## src/rtl/fetch_pc_queue.sv

```systemverilog
// Instruction-fetch stage: PC register plus a DEPTH-entry IF->ID queue so fetch
// can run ahead of a stalled decode. Redirect priority: exception, eret, branch.
module fetch_pc_queue #(
  parameter int                ADDR_W   = 32,
  parameter logic [ADDR_W-1:0] RESET_PC = 32'h0000_3000,
  parameter logic [ADDR_W-1:0] EXC_PC   = 32'h0000_4180,
  parameter int                DEPTH    = 4,
  localparam int               PW       = $clog2(DEPTH),
  localparam int               CW       = PW + 1
) (
  input  logic              clk,
  input  logic              reset,
  input  logic              exc_req,
  input  logic              eret_req,
  input  logic [ADDR_W-1:0] epc,
  input  logic              redirect_valid,
  input  logic [ADDR_W-1:0] redirect_pc,
  output logic [ADDR_W-1:0] imem_addr,
  input  logic [31:0]       imem_rdata,
  input  logic              deq_ready,
  output logic              deq_valid,
  output logic [ADDR_W-1:0] deq_pc,
  output logic [31:0]       deq_instr,
  output logic              deq_adel,
  output logic [CW-1:0]     count
);

  typedef struct packed {
    logic [ADDR_W-1:0] pc;
    logic [31:0]       instr;
    logic              adel;
  } entry_t;

  entry_t            storage [DEPTH];
  logic [ADDR_W-1:0] pc_q;
  logic [PW-1:0]     rd_ptr, wr_ptr;
  logic              halt;

  logic   flush, pop, full, fetch, adel;
  entry_t head, wr_entry;

  assign flush    = exc_req | eret_req | redirect_valid;
  assign pop      = deq_valid & deq_ready;
  assign full     = (count == CW'(DEPTH));
  assign fetch    = !flush && !halt && (!full || pop);
  assign adel     = |pc_q[1:0];
  assign wr_entry = '{pc: pc_q, instr: (adel ? 32'h0 : imem_rdata), adel: adel};

  assign imem_addr = pc_q;

  // Head is masked when empty so stale storage never reaches decode.
  assign head      = storage[rd_ptr];
  assign deq_valid = (count != '0);
  assign deq_pc    = deq_valid ? head.pc    : '0;
  assign deq_instr = deq_valid ? head.instr : '0;
  assign deq_adel  = deq_valid ? head.adel  : 1'b0;

  always_ff @(posedge clk) begin
    if (fetch) storage[wr_ptr] <= wr_entry;
  end

  always_ff @(posedge clk) begin
    if (reset) begin
      pc_q   <= RESET_PC;
      rd_ptr <= '0;
      wr_ptr <= '0;
      count  <= '0;
      halt   <= 1'b0;
    end else if (flush) begin
      // A pop in this cycle is consumed by ID; everything else is discarded.
      if (exc_req)       pc_q <= EXC_PC;
      else if (eret_req) pc_q <= epc;
      else               pc_q <= redirect_pc;
      rd_ptr <= '0;
      wr_ptr <= '0;
      count  <= '0;
      halt   <= 1'b0;
    end else begin
      if (pop) rd_ptr <= rd_ptr + 1'b1;
      if (fetch) begin
        wr_ptr <= wr_ptr + 1'b1;
        // A misaligned fetch parks the PC until the next redirect.
        if (adel) halt <= 1'b1;
        else      pc_q <= pc_q + ADDR_W'(4);
      end
      count <= count + CW'(fetch) - CW'(pop);
    end
  end

endmodule

```

## config.mk

```make
export PLATFORM = asap7
export DESIGN_NAME = fetch_pc_queue
export DESIGN_NICKNAME = d
export VERILOG_FILES = /design/src/rtl/fetch_pc_queue.sv
export SDC_FILE = /design/constraint.sdc
export NUM_CORES = 1
export LEC_CHECK = 0
export ABC_AREA = 0
export BUFFER_PORTS_ARGS = -buffer_cell BUFx2_ASAP7_75t_R
export CAP_MARGIN = 10
export CORE_MARGIN = 1.5
export CORE_UTILIZATION = 48
export CORNER = WC
export CTS_BUF_LIST = BUFx8_ASAP7_75t_R
export DETAILED_ROUTE_END_ITERATION = 8
export PLACE_DENSITY = 0.77
export SYNTH_ARGS = -nofsm -noshare
export SYNTH_HDL_FRONTEND = slang
export SYNTH_SLANG_ARGS = --single-unit
```

## constraint.sdc

```tcl
# times in ps, capacitances in fF
create_clock -name clk -period 1120 [get_ports clk]
set_clock_uncertainty 15 [all_clocks]
set_input_delay 224 -clock clk [delete_from_list [all_inputs] [get_ports clk]]
set_output_delay 224 -clock clk [all_outputs]
set_load 1 [all_outputs]
```

Yosys cells after proc, flatten, opt, wreduce, memory -nomap -nowiden
Memories as Yosys holds them, arrays and structs flattened. A register that Yosys moved wholly into a read port is not among the register bits.
Cells that the tools add are included.
{"block": "totals", "inputBits": 102, "word_cells": 41, "ramBits": 260, "out_inout_bits": 101, "reg_bits": 40, "mem_count": 1}
{"block": "classes", "n_bitwise": 3, "mux": 13, "n_eq_ne": 2, "reduce_logical": 12, "add_sub_neg": 5}
{"memory": "storage", "words": 4, "word_bits": 65, "rd": 1, "rd_ports_with_merged_regs": 1, "wr": 1, "line_no": "34", "source": "entry_t storage [DEPTH];"}
{"op": "32-bit 2-to-1 mux", "count": 8}
{"op": "32-bit by 3-bit adder with 32-bit output, second input constant", "count": 1}
{"op": "2-bit by 1-bit adder with 2-bit output, second input constant", "count": 2}
{"op": "2-bit 2-to-1 mux", "count": 2}
{"op": "2-bit AND reduction", "count": 2}
{"op": "2-bit OR reduction", "count": 2}
{"op": "3-bit by 1-bit adder with 3-bit output", "count": 1}
{"op": "3-bit == test, second input constant", "count": 1}
{"op": "1-bit zero test", "count": 3}
{"op": "1-bit 2-to-1 mux", "count": 3}
{"op": "3-bit nonzero test", "count": 1}
{"op": "3-bit by 1-bit subtractor with 3-bit output", "count": 1}
{"op": "1-bit logical AND", "count": 2}
{"op": "2-bit != test, second input constant", "count": 1}
{"op": "1-bit bitwise OR", "count": 2}
{"op": "2-bit nonzero test", "count": 1}
{"op": "1-bit bitwise AND", "count": 1}
{"op": "1-bit logical OR", "count": 1}

Depth between registers and ports, before layout
Gate-level depths: netlist (run 1).
{"block": "logic_depth", "ltp_word": 7, "ltp_mapped": 10, "depth_no_buf": 8}

Least setup slack after synthesis (run 1)
OpenSTA, ideal clock, no wires.
{"block": "synth_path", "path_kind": "in2reg", "start": "input eret_req", "end": "register count[2]", "arrival_ps": 623.0, "path_slack_ps": 453.9, "setup_time_ps": 28.1, "t_required_ps": 1076.9, "path_buffers": 2, "stages": 10, "cell_sequence": "BUFx2 -> OR3x1 -> OA211x2 -> BUFx2 -> AO21x1 -> NAND2x1 -> FAx1 -> XNOR2x2 -> XNOR2x2 -> AND2x2"}
{"block": "synth_between", "elab_chain_len": 7, "word_cells_on_any_way": 8, "classes_between": "2 x add/sub; 2 x bitwise; 4 x reduce/logical"}
{"element": "from (decl)", "line_no": "14", "source": "input logic eret_req,"}
{"element": "1-bit bitwise OR (*) (2 in a row)", "line_no": "42", "source": "assign flush = exc_req | eret_req | redirect_valid;"}
{"element": "1-bit zero test", "line_no": "45", "source": "assign fetch = !flush && !halt && (!full || pop);"}
{"element": "1-bit logical AND (2 in a row)", "line_no": "45"}
{"element": "3-bit by 1-bit adder with 3-bit output", "line_no": "86", "source": "count <= count + CW'(fetch) - CW'(pop);"}
{"element": "3-bit by 1-bit subtractor with 3-bit output", "line_no": "86"}
{"element": "to (signal assigned)", "line_no": "86"}
{"element": "to (decl)", "line_no": "25", "source": "output logic [CW-1:0] count"}
Every way passes the cells marked *; elsewhere a longest branch is shown, timed or not.
A chain may end at the register's enable or synchronous reset.

==> results.sh, run 1 <==
export IMPL_gr_total_overflow=0
export IMPL_path_class="register to output port"
export IMPL_r2r_end="imem_addr[30]$_SDFFE_PP0P_"
export IMPL_wl_m2_mm=1.962
export IMPL_vdd_ir_drop_max_mv=1.605
export IMPL_place_ws_ps=316.6
export IMPL_drtIter0Drc=329
export IMPL_grt_max_degree=97
export IMPL_min_from="storage[3][0]$_DFFE_PP_"
export IMPL_ys_types=32
export IMPL_drc=0
export IMPL_power_density_nw_per_um2=2363
export IMPL_synth_top_area_share_pct=39.15
export IMPL_whs_path_depth=2
export IMPL_ys_warn_count=1
export IMPL_diodes=0
export IMPL_drive_gt1_share_pct=42.52
export IMPL_post_route_period_util_pct=79.17
export IMPL_cts_tree="done"
export IMPL_port_buffers=202
export IMPL_crit_arrival_ps=648
export IMPL_yosysTopAreaCell="DFFHQNx1"
export IMPL_syn_nets=1942
export IMPL_clk_latency_ps=118
export IMPL_routed_wl_mm=4.882
export IMPL_clk_pin_slew_ps=22
export IMPL_grt_pass1_vias=14143
export IMPL_nets=2000
export IMPL_synthArstFlopShare_pct=0
export IMPL_num_rows=79
export IMPL_rsz0062_at_grt="no"
export IMPL_finalHoldViolations=0
export IMPL_fmaxAchievable_mhz=1128
export IMPL_grt_usage_pct=9.344
export IMPL_first_pass_iters=4
export IMPL_power_frac_clock_pct=36.6
export IMPL_clock_path_buffers=3
export IMPL_wire_per_inst_um=2.343
export IMPL_worstReg2RegStart="imem_addr[1]$_SDFFE_PP0P_"
export IMPL_switching_share_pct=22.47
export IMPL_worstMarginPinSlew_ps=369.5
export IMPL_yosys_top_cells_count="NAND2x1 (353), DFFHQNx1 (302), OA21x2 (270), BUFx2 (195), INVx1 (173)"
export IMPL_postCtsSetupRepairBufs=0
export IMPL_setup_viol=0
export IMPL_top_layer="M5"
export IMPL_via_count=15716
export IMPL_fillers=2292
export IMPL_pwr_share_seq_pct=50.5
export IMPL_ys_seq_elements=302
export IMPL_m3_length_mm=2.224
export IMPL_numCtsBuffers=38
export IMPL_wl_m4_um=568
export IMPL_maxSlewViolCount=49
export IMPL_reg2regPathDepth=5
export IMPL_postCtsHoldBufs=0
export IMPL_synthFlopType="DFFHQNx1"
export IMPL_detail_route_antenna_nets=0
export IMPL_syn_to_final_growth_pct=7.058
export IMPL_cts_root_buffer="BUFx8"
export IMPL_syn_area_um2=225.0
export IMPL_htreeDepth=2
export IMPL_pwr_share_comb_pct=12.9
export IMPL_r2r_slack_ps=487
export IMPL_synthTopCellsByArea="DFFHQNx1 (39%), NAND2x1 (14%), OA21x2 (12%)"
export IMPL_endpoint_kind="output port"
export IMPL_maxSlewHeadroom_pct=-15.48
export IMPL_hpwl_mm=3.220
export IMPL_syn_area_per_cell_um2=0.1223
export IMPL_synth_most_common_cell="NAND2x1"
export IMPL_critPathCapture="deq_instr[9]"
export IMPL_core_um2=460.7
export IMPL_violations="max-slew violations"
export IMPL_place_gp_congestion=0.5584
export IMPL_final_setup_worst_slack_ps=233.3
export IMPL_fp_dieH_um=24.65
export IMPL_fin_tns_setup_ps=0
export IMPL_postCtsResizedCells=0
export IMPL_viasPerCell=7.541
export IMPL_die_area_um2=607.5
export IMPL_finalCriticalPeriod_ps=886.7
export IMPL_ys_seq_area_share_pct=39.15
export IMPL_critical_path_peak_fanout=86
export IMPL_maxCapViolCount=0
export IMPL_start_kind="register"
export IMPL_fin_util_pct=52.27
export IMPL_cp_required_ps=881
export IMPL_hold_class="register to register"
export IMPL_status="complete, but fails checks"
export IMPL_io_pins=203
export IMPL_grt_pass1_wl_mm=7.511
export IMPL_initial_core_util_pct=48.83
export IMPL_synth_cells=1839
export IMPL_die_x_um=24.65
export IMPL_intPower_uw=437.9
export IMPL_switching_power_uw=127.9
export IMPL_cts_sinks=302
export IMPL_p_leak_nw=3259
-- cell usage in the layout (no fill, tap or decap) --
cell,Yosys,layout
AOI21x1,8,8
AO32x1,7,7
INVx2,0,2
AO221x1,5,5
NOR2x1,8,8
OA22x2,2,2
AND3x1,41,41
DFFHQNx3,0,2
OA31x2,2,2
XOR2x2,1,1
OR4x1,22,22
BUFx2,195,209
INVx1,173,189
BUFx3,3,2
AND4x1,1,1
FAx1,1,1
OR5x1,6,6
OA211x2,144,144
INVx3,0,1
NOR3x1,3,3
OR3x1,20,20
XNOR2x2,6,6
OR2x2,10,10
OA21x2,270,270
DFFHQNx1,302,298
BUFx8,0,50
AO211x2,1,1
BUFx5,0,4
AO22x1,7,7
DFFHQNx2,0,2
AO21x1,116,116
NAND3x1,1,1
BUFx6f,3,4
AOI221x1,8,8
AOI211x1,4,4
AND2x2,107,107
OAI21x1,9,9
NAND2x1,353,353
-- how the worst min path moves through the flow --
stage,end,slack [ps]
after detailed placement,storage[3][0]$_DFFE_PP_,82
after floorplan,storage[2][0]$_DFFE_PP_,80
after global routing,storage[3][0]$_DFFE_PP_,88
after CTS,storage[3][0]$_DFFE_PP_,84
after global placement,storage[3][0]$_DFFE_PP_,82
final,storage[3][0]$_DFFE_PP_,83
-- through the flow --
step / instances / power (mW) / hold WS, ps / area [µm²]
after floorplan: 1839 / 0.3583 / 80.49 / 225.0
after global placement: 2015 / 0.3676 / 82.34 / 231.2
after detailed placement: 2015 / 0.3685 / 82.40 / 231.2
after CTS: 2084 / 0.5710 / 83.60 / 240.8
after global routing: 2084 / 0.5840 / 87.73 / 240.8
final: 2084 / 0.5690 / 83.00 / 240.8
-- state kept, by name (all words and copies together) (netlist names), named ones only --
name,count
count,3
halt,1
imem_addr,32
rd_ptr,2
storage,260
wr_ptr,2
-- layout make-up --
cell class / instances / area (µm²) / share of cell area, %
Timing Repair Buffer: 219 / 16.46 / 6.835
Tap cell: 158 / 4.607 / 1.913
Inverter: 173 / 7.596 / 3.154
Multi-Input combinational cell: 1163 / 114.4 / 47.51
Clock inverter: 19 / 0.8602 / 0.3572
Clock buffer: 50 / 8.748 / 3.632
Sequential cell: 302 / 88.15 / 36.60
-- cell families after synthesis --
family                     after synthesis  share of synthesized area [%]
AOI/OAI and AO/OA                      583                          27.67
and+or+nand+nor                        572                          22.60
buffers and inverters                  374                          9.994
xor gates and xnor gates                 7                         0.4991
DFF                                    302                          39.15
adders and majority gates                1                        0.09074
-- worst max-delay path, stage by stage, from the launching register on --
cell and delay [ps]:
DFFHQNx3 193, BUFx6f 122, NAND2x1 27, OA211x2 62, OA21x2 42, BUFx2 33
-- power by group through the flow --
stage	sequential, mW	clock, mW	combinational [mW]
after floorplan	0.292	0	0.0662
after global placement	0.295	0	0.0724
after detailed placement	0.295	0	0.0732
after CTS	0.287	0.210	0.0736
after global routing	0.288	0.219	0.0774
final	0.287	0.208	0.0736
-- routing by layer --
| metal | global-route usage, % | vias up |
|---|---|---|
| M1 | - | 6196 |
| M2 | 22.89 | 8480 |
| M3 | 17.72 | 905 |
| M4 | 3.212 | 135 |
| M5 | 1.937 | 0 |
| M6 | 0 | 0 |
| M7 | 0 | - |
Note: power is estimated with default switching activity, not from simulation.
==> run 2, diff against run 1 <==
Settings changed: PLACE_DENSITY 0.77 to 0.8.
Clock period 1120 ps to 750 ps, I/O delays scaled along.
==> run 2 against run 1 <==
Effect of this change: the run now ends clean; sequential share of layout area decreased by 0.13 points; count of clock-buffer cells in the layout decreased by 2; flip-flop and latch count unchanged; critical path depth did not move; first-iteration DRC count increased by 12%; register-to-register slack got worse by 290 ps; clock power grew 47%; worst hold slack worse by 15 ps; critical endpoint is now deq_pc[1].
==> results.sh, run 2 (synthesis results as in run 1) <==
export IMPL_grt_pass1_vias=14539
export IMPL_fmaxAchievable_mhz=1379
export IMPL_hpwl_mm=3.237
export IMPL_slowest_delay_ps=169
export IMPL_detail_route_antenna_nets=0
export IMPL_power_frac_clock_pct=36.3
export IMPL_crit_slowest_cell="DFFHQNx3"
export IMPL_fillers=2255
export IMPL_setup_viol=0
export IMPL_htreeDepth=2
export IMPL_fp_dieH_um=24.65
export IMPL_dpl_cell_area_um2=232.3
export IMPL_worstMarginPinSlew_ps=240.9
export IMPL_post_route_period_util_pct=96.66
export IMPL_intPower_uw=647.5
export IMPL_cts_tree="done"
export IMPL_crit_arrival_ps=560
export IMPL_syn_to_final_growth_pct=7.447
export IMPL_cts_root_buffer="BUFx8"
export IMPL_place_gp_congestion=0.5580
export IMPL_nets=2012
export IMPL_endpoint_kind="output port"
export IMPL_pwr_share_comb_pct=13.1
export IMPL_gr_total_overflow=0
export IMPL_grt_pass1_wl_mm=7.625
export IMPL_postCtsHoldBufs=0
export IMPL_top_register="storage"
export IMPL_die_area_um2=607.5
export IMPL_drc=0
export IMPL_maxSlewViolCount=0
export IMPL_largest_reg_flops=260
export IMPL_finalCriticalPeriod_ps=725.0
export IMPL_path_class="register to output port"
export IMPL_postCtsSetupRepairBufs=0
export IMPL_cts_sinks=302
export IMPL_status="finished clean"
export IMPL_pwr_share_seq_pct=50.7
export IMPL_grt_max_degree=67
export IMPL_critical_path_peak_fanout=40
export IMPL_postCtsResizedCells=0
export IMPL_crit_family="flip-flops"
export IMPL_drive_gt1_share_pct=42.98
export IMPL_layout_commonest_cell="NAND2x1"
export IMPL_numCtsBuffers=39
export IMPL_finalHoldViolations=0
export IMPL_wire_per_inst_um=2.361
export IMPL_core_um2=460.7
export IMPL_vdd_ir_drop_max_mv=2.587
export IMPL_maxSlewHeadroom_pct=24.72
export IMPL_path_cells="BUFx5, NAND2x1, OA211x2, OA21x2, BUFx2"
export IMPL_viasPerCell=7.555
export IMPL_stdcell_area_um2=241.7
export IMPL_power_density_nw_per_um2=3490
export IMPL_switching_power_uw=192.8
export IMPL_cp_required_ps=585
export IMPL_clk_pin_slew_ps=22
export IMPL_start_kind="register"
export IMPL_fin_tns_setup_ps=0
export IMPL_via_count=15821
export IMPL_io_pins=203
export IMPL_die_x_um=24.65
export IMPL_clk_latency_ps=118
export IMPL_clock_path_buffers=3
export IMPL_grt_usage_pct=9.514
export IMPL_port_buffers=202
export IMPL_maxCapViolCount=0
export IMPL_diodes=0
export IMPL_num_rows=79
export IMPL_switching_share_pct=22.86
export IMPL_initial_core_util_pct=48.83
export IMPL_final_cell_mix="NAND2x1 (353), DFFHQNx1 (298), OA21x2 (270)"
export IMPL_routed_wl_mm=4.943
export IMPL_p_leak_nw=3285
export IMPL_hold_class="input port to register"
export IMPL_first_pass_iters=4
export IMPL_drtIter0Drc=368
export IMPL_worst_path_buf_inv=2
export IMPL_rsz0062_at_grt="no"
-- run 2: final cells by class --
cell class | instances | area [µm²] | area share (%)
multi-input combinational | 1163 | 114.4 | 47.33
sequential | 302 | 88.15 | 36.47
timing repair buffer | 230 | 17.58 | 7.275
clock buffer | 48 | 8.398 | 3.474
inverter | 173 | 7.596 | 3.143
tap | 158 | 4.607 | 1.906
clock inverter | 20 | 0.9623 | 0.3981
-- run 2: metrics by stage --
step / setup slack [ps] / util, % / std cells / hold WS (ps) / power [mW]
floorplan: 157.9 / - / 1839 / 80.49 / 0.5335
global placement: 117.0 / 50.43 / 2026 / 82.42 / 0.5475
detailed placement: 112.9 / 50.43 / 2026 / 82.31 / 0.5489
CTS: 19.40 / 52.46 / 2094 / 61.51 / 0.8460
global route: 2.284 / 52.46 / 2094 / 61.34 / 0.8662
finish: 25.02 / 52.46 / 2094 / 67.75 / 0.8436
-- run 2: path summary, 6_finish.rpt --
path | cells past startpoint | slack, ps | endpoint | start
setup / recovery | 5 | 25 | deq_pc[1] | register
hold / removal | 3 | 68 | imem_addr[2]$_SDFFE_PP0P_ | exc_req
setup reg to reg | 5 | 193 | imem_addr[21]$_SDFFE_PP0P_ | imem_addr[6]$_SDFFE_PP0P_
hold reg to reg | 2 | 83 | storage[2][0]$_DFFE_PP_ | storage[2][0]$_DFFE_PP_
-- run 2: power groups by stage --
| stage | clock [mW] | sequential, mW | combinational [mW] |
|---|---|---|---|
| floorplan | 0 | 0.436 | 0.0978 |
| global placement | 0 | 0.439 | 0.108 |
| detailed placement | 0 | 0.439 | 0.110 |
| CTS | 0.308 | 0.427 | 0.110 |
| global route | 0.322 | 0.429 | 0.116 |
| finish | 0.306 | 0.427 | 0.110 |
-- run 2: worst reg2reg max path, stage delays in order (launching register included) --
cell and delay (ps):
DFFHQNx1 112, OR5x1 121, OR4x1 116, OR5x1 83, AO32x1 45, OA211x2 54
-- run 2: layer usage --
metal / share of wire [%] / routed length, µm / track usage [%] / vias to the layer above
M1: - / - / - / 6218
M6: 0 / 0 / 0 / 0
M7: 0 / 0 / 0 / -
M2: 37 / 1836 / 21.53 / 8527
M5: 2.6 / 129 / 1.866 / 0
M4: 13 / 638 / 4.090 / 142
M3: 47 / 2339 / 18.98 / 934
==> run 3, diff against run 2 <==
Settings changed: MAX_ROUTING_LAYER set to M5.
==> run 3 against run 2 <==
Effect of this change: global-route usage is 2.9 points higher; critical path depth is 1 lower; sequential share of layout area is 0.070 points lower; utilization is 0.10 points higher; register-to-register slack hardly changed; first-iteration DRC count is 10% lower; maximum frequency is 4.5% higher; combinational power hardly changed; worst hold slack better by 6.7 ps; cell count stayed put; count of clock-buffer cells in the layout is 6 higher; clock power is 6% higher; largest cell class unchanged; largest power group unchanged.
==> results.sh, run 3 (synthesis results as in run 1) <==
export IMPL_fmaxAchievable_mhz=1441
export IMPL_worstReg2RegStart="imem_addr[6]$_SDFFE_PP0P_"
export IMPL_power_frac_clock_pct=37.5
export IMPL_start_kind="register"
export IMPL_top_register="storage"
export IMPL_r2r_slack_ps=192
export IMPL_rsz0062_at_grt="no"
export IMPL_die_x_um=24.65
export IMPL_vdd_ir_drop_max_mv=2.011
export IMPL_postCtsSetupRepairBufs=0
export IMPL_cts_root_buffer="BUFx8"
export IMPL_fp_dieH_um=24.65
export IMPL_maxSlewViolCount=0
export IMPL_syn_to_final_growth_pct=7.654
export IMPL_core_um2=460.7
export IMPL_switching_share_pct=22.18
export IMPL_hpwl_mm=3.273
export IMPL_viasPerCell=7.553
export IMPL_finalCriticalPeriod_ps=693.9
export IMPL_clock_path_buffers=3
export IMPL_slowest_delay_ps=133
export IMPL_nets=2011
export IMPL_intPower_uw=667.0
export IMPL_crit_slowest_cell="DFFHQNx3"
export IMPL_diodes=0
export IMPL_gr_total_overflow=0
export IMPL_clk_latency_ps=116
export IMPL_layout_commonest_cell="NAND2x1"
export IMPL_finalNonFillerCells=2094
export IMPL_setup_viol=0
export IMPL_finalHoldViolations=0
export IMPL_wire_per_inst_um=2.394
export IMPL_fin_tns_setup_ps=0
export IMPL_whs_endpoint="imem_addr[2]$_SDFFE_PP0P_"
export IMPL_endpoint_kind="output port"
export IMPL_routed_wl_mm=5.012
export IMPL_clk_pin_slew_ps=22
export IMPL_pwr_share_comb_pct=12.8
export IMPL_pwr_share_seq_pct=49.6
export IMPL_fillers=2356
export IMPL_worstMarginPinSlew_ps=293.9
export IMPL_cp_required_ps=585
export IMPL_io_pins=203
export IMPL_status="finished clean"
export IMPL_cts_sinks=302
export IMPL_die_area_um2=607.5
export IMPL_initial_core_util_pct=48.83
export IMPL_grt_pass1_wl_mm=7.673
export IMPL_cts_tree="done"
export IMPL_crit_arrival_ps=529
export IMPL_grt_pass1_vias=14498
export IMPL_postCtsResizedCells=0
export IMPL_drc=0
export IMPL_postCtsHoldBufs=0
export IMPL_min_from="exc_req"
export IMPL_largest_reg_flops=260
export IMPL_placed_cells=2026
export IMPL_maxCapViolCount=0
export IMPL_path_class="register to output port"
export IMPL_grt_max_degree=73
export IMPL_drtIter0Drc=330
export IMPL_switching_power_uw=191.0
export IMPL_drive_gt1_share_pct=43.08
export IMPL_grt_usage_pct=12.46
export IMPL_whs_path_depth=3
export IMPL_path_cells="BUFx5, OA211x2, OA21x2, BUFx2"
export IMPL_p_leak_nw=3288
export IMPL_power_density_nw_per_um2=3557
export IMPL_fin_util_pct=52.56
export IMPL_first_pass_iters=6
export IMPL_numCtsBuffers=38
export IMPL_reg2regPathDepth=5
export IMPL_num_rows=79
export IMPL_via_count=15816
export IMPL_r2r_end="imem_addr[21]$_SDFFE_PP0P_"
export IMPL_detail_route_antenna_nets=0
export IMPL_htreeDepth=2
export IMPL_post_route_period_util_pct=92.52
export IMPL_place_gp_congestion=0.6106
export IMPL_hold_class="input port to register"
export IMPL_maxSlewHeadroom_pct=8.167
export IMPL_critical_path_peak_fanout=62
export IMPL_final_cell_mix="NAND2x1 (353), DFFHQNx1 (298), OA21x2 (270)"
export IMPL_port_buffers=202
-- run 3: layout make-up --
cell class,count,area [µm²],share of cell area [%]
Inverter,173,7.596,3.137
Timing Repair Buffer,230,17.31,7.146
Clock buffer,54,9.448,3.901
Multi-Input combinational cell,1163,114.4,47.24
Clock inverter,14,0.6561,0.2709
Sequential cell,302,88.15,36.40
Tap cell,158,4.607,1.902
-- run 3: metrics by stage --
| stage | hold slack, ps | total power, mW | cell area, µm² | setup slack (ps) |
|---|---|---|---|---|
| global route | 71.61 | 0.8842 | 242.2 | 38.81 |
| global placement | 82.99 | 0.5478 | 232.1 | 134.5 |
| floorplan | 80.49 | 0.5335 | 225.0 | 157.9 |
| finish | 74.46 | 0.8613 | 242.2 | 56.13 |
| CTS | 68.60 | 0.8639 | 242.2 | 59.17 |
| detailed placement | 84.05 | 0.5494 | 232.1 | 119.7 |
-- run 3: worst max-delay path, delay by kind of cell (launching register included) --
kind / cells / cell delay, ps
buffers and inverters: 2 / 126
flip-flops: 1 / 133
AO/OA/AOI/OAI: 2 / 125
-- run 3: worst max-delay path by stage --
stage	start	end	depth (start not counted)
3_5_place_dp	redirect_valid	count[2]$_SDFF_PP0_	9
6_report	register	deq_pc[14]	4
3_3_place_gp	redirect_valid	count[2]$_SDFF_PP0_	9
5_1_grt	register	deq_pc[16]	4
4_1_cts	register	deq_pc[13]	5
2_1_floorplan	eret_req	count[2]$_SDFF_PP0_	10
-- run 3: power groups by stage --
stage               logic, mW  clock network, mW  registers (mW)
global placement        0.108                  0           0.439
finish                  0.111              0.323           0.427
floorplan              0.0978                  0           0.436
CTS                     0.110              0.326           0.428
global route            0.116              0.340           0.429
detailed placement      0.110                  0           0.440
-- run 3: routing by layer --
metal | part of all wire (%) | vias up | routed length (µm) | GRT usage, %
M1 | - | 6217 | - | -
M2 | 38 | 8444 | 1895 | 22.46
M3 | 47 | 1017 | 2342 | 18.85
M4 | 13 | 138 | 655 | 3.833
M5 | 2.4 | 0 | 118 | 1.600
M6 | 0 | 0 | 0 | -
M7 | 0 | - | 0 | -
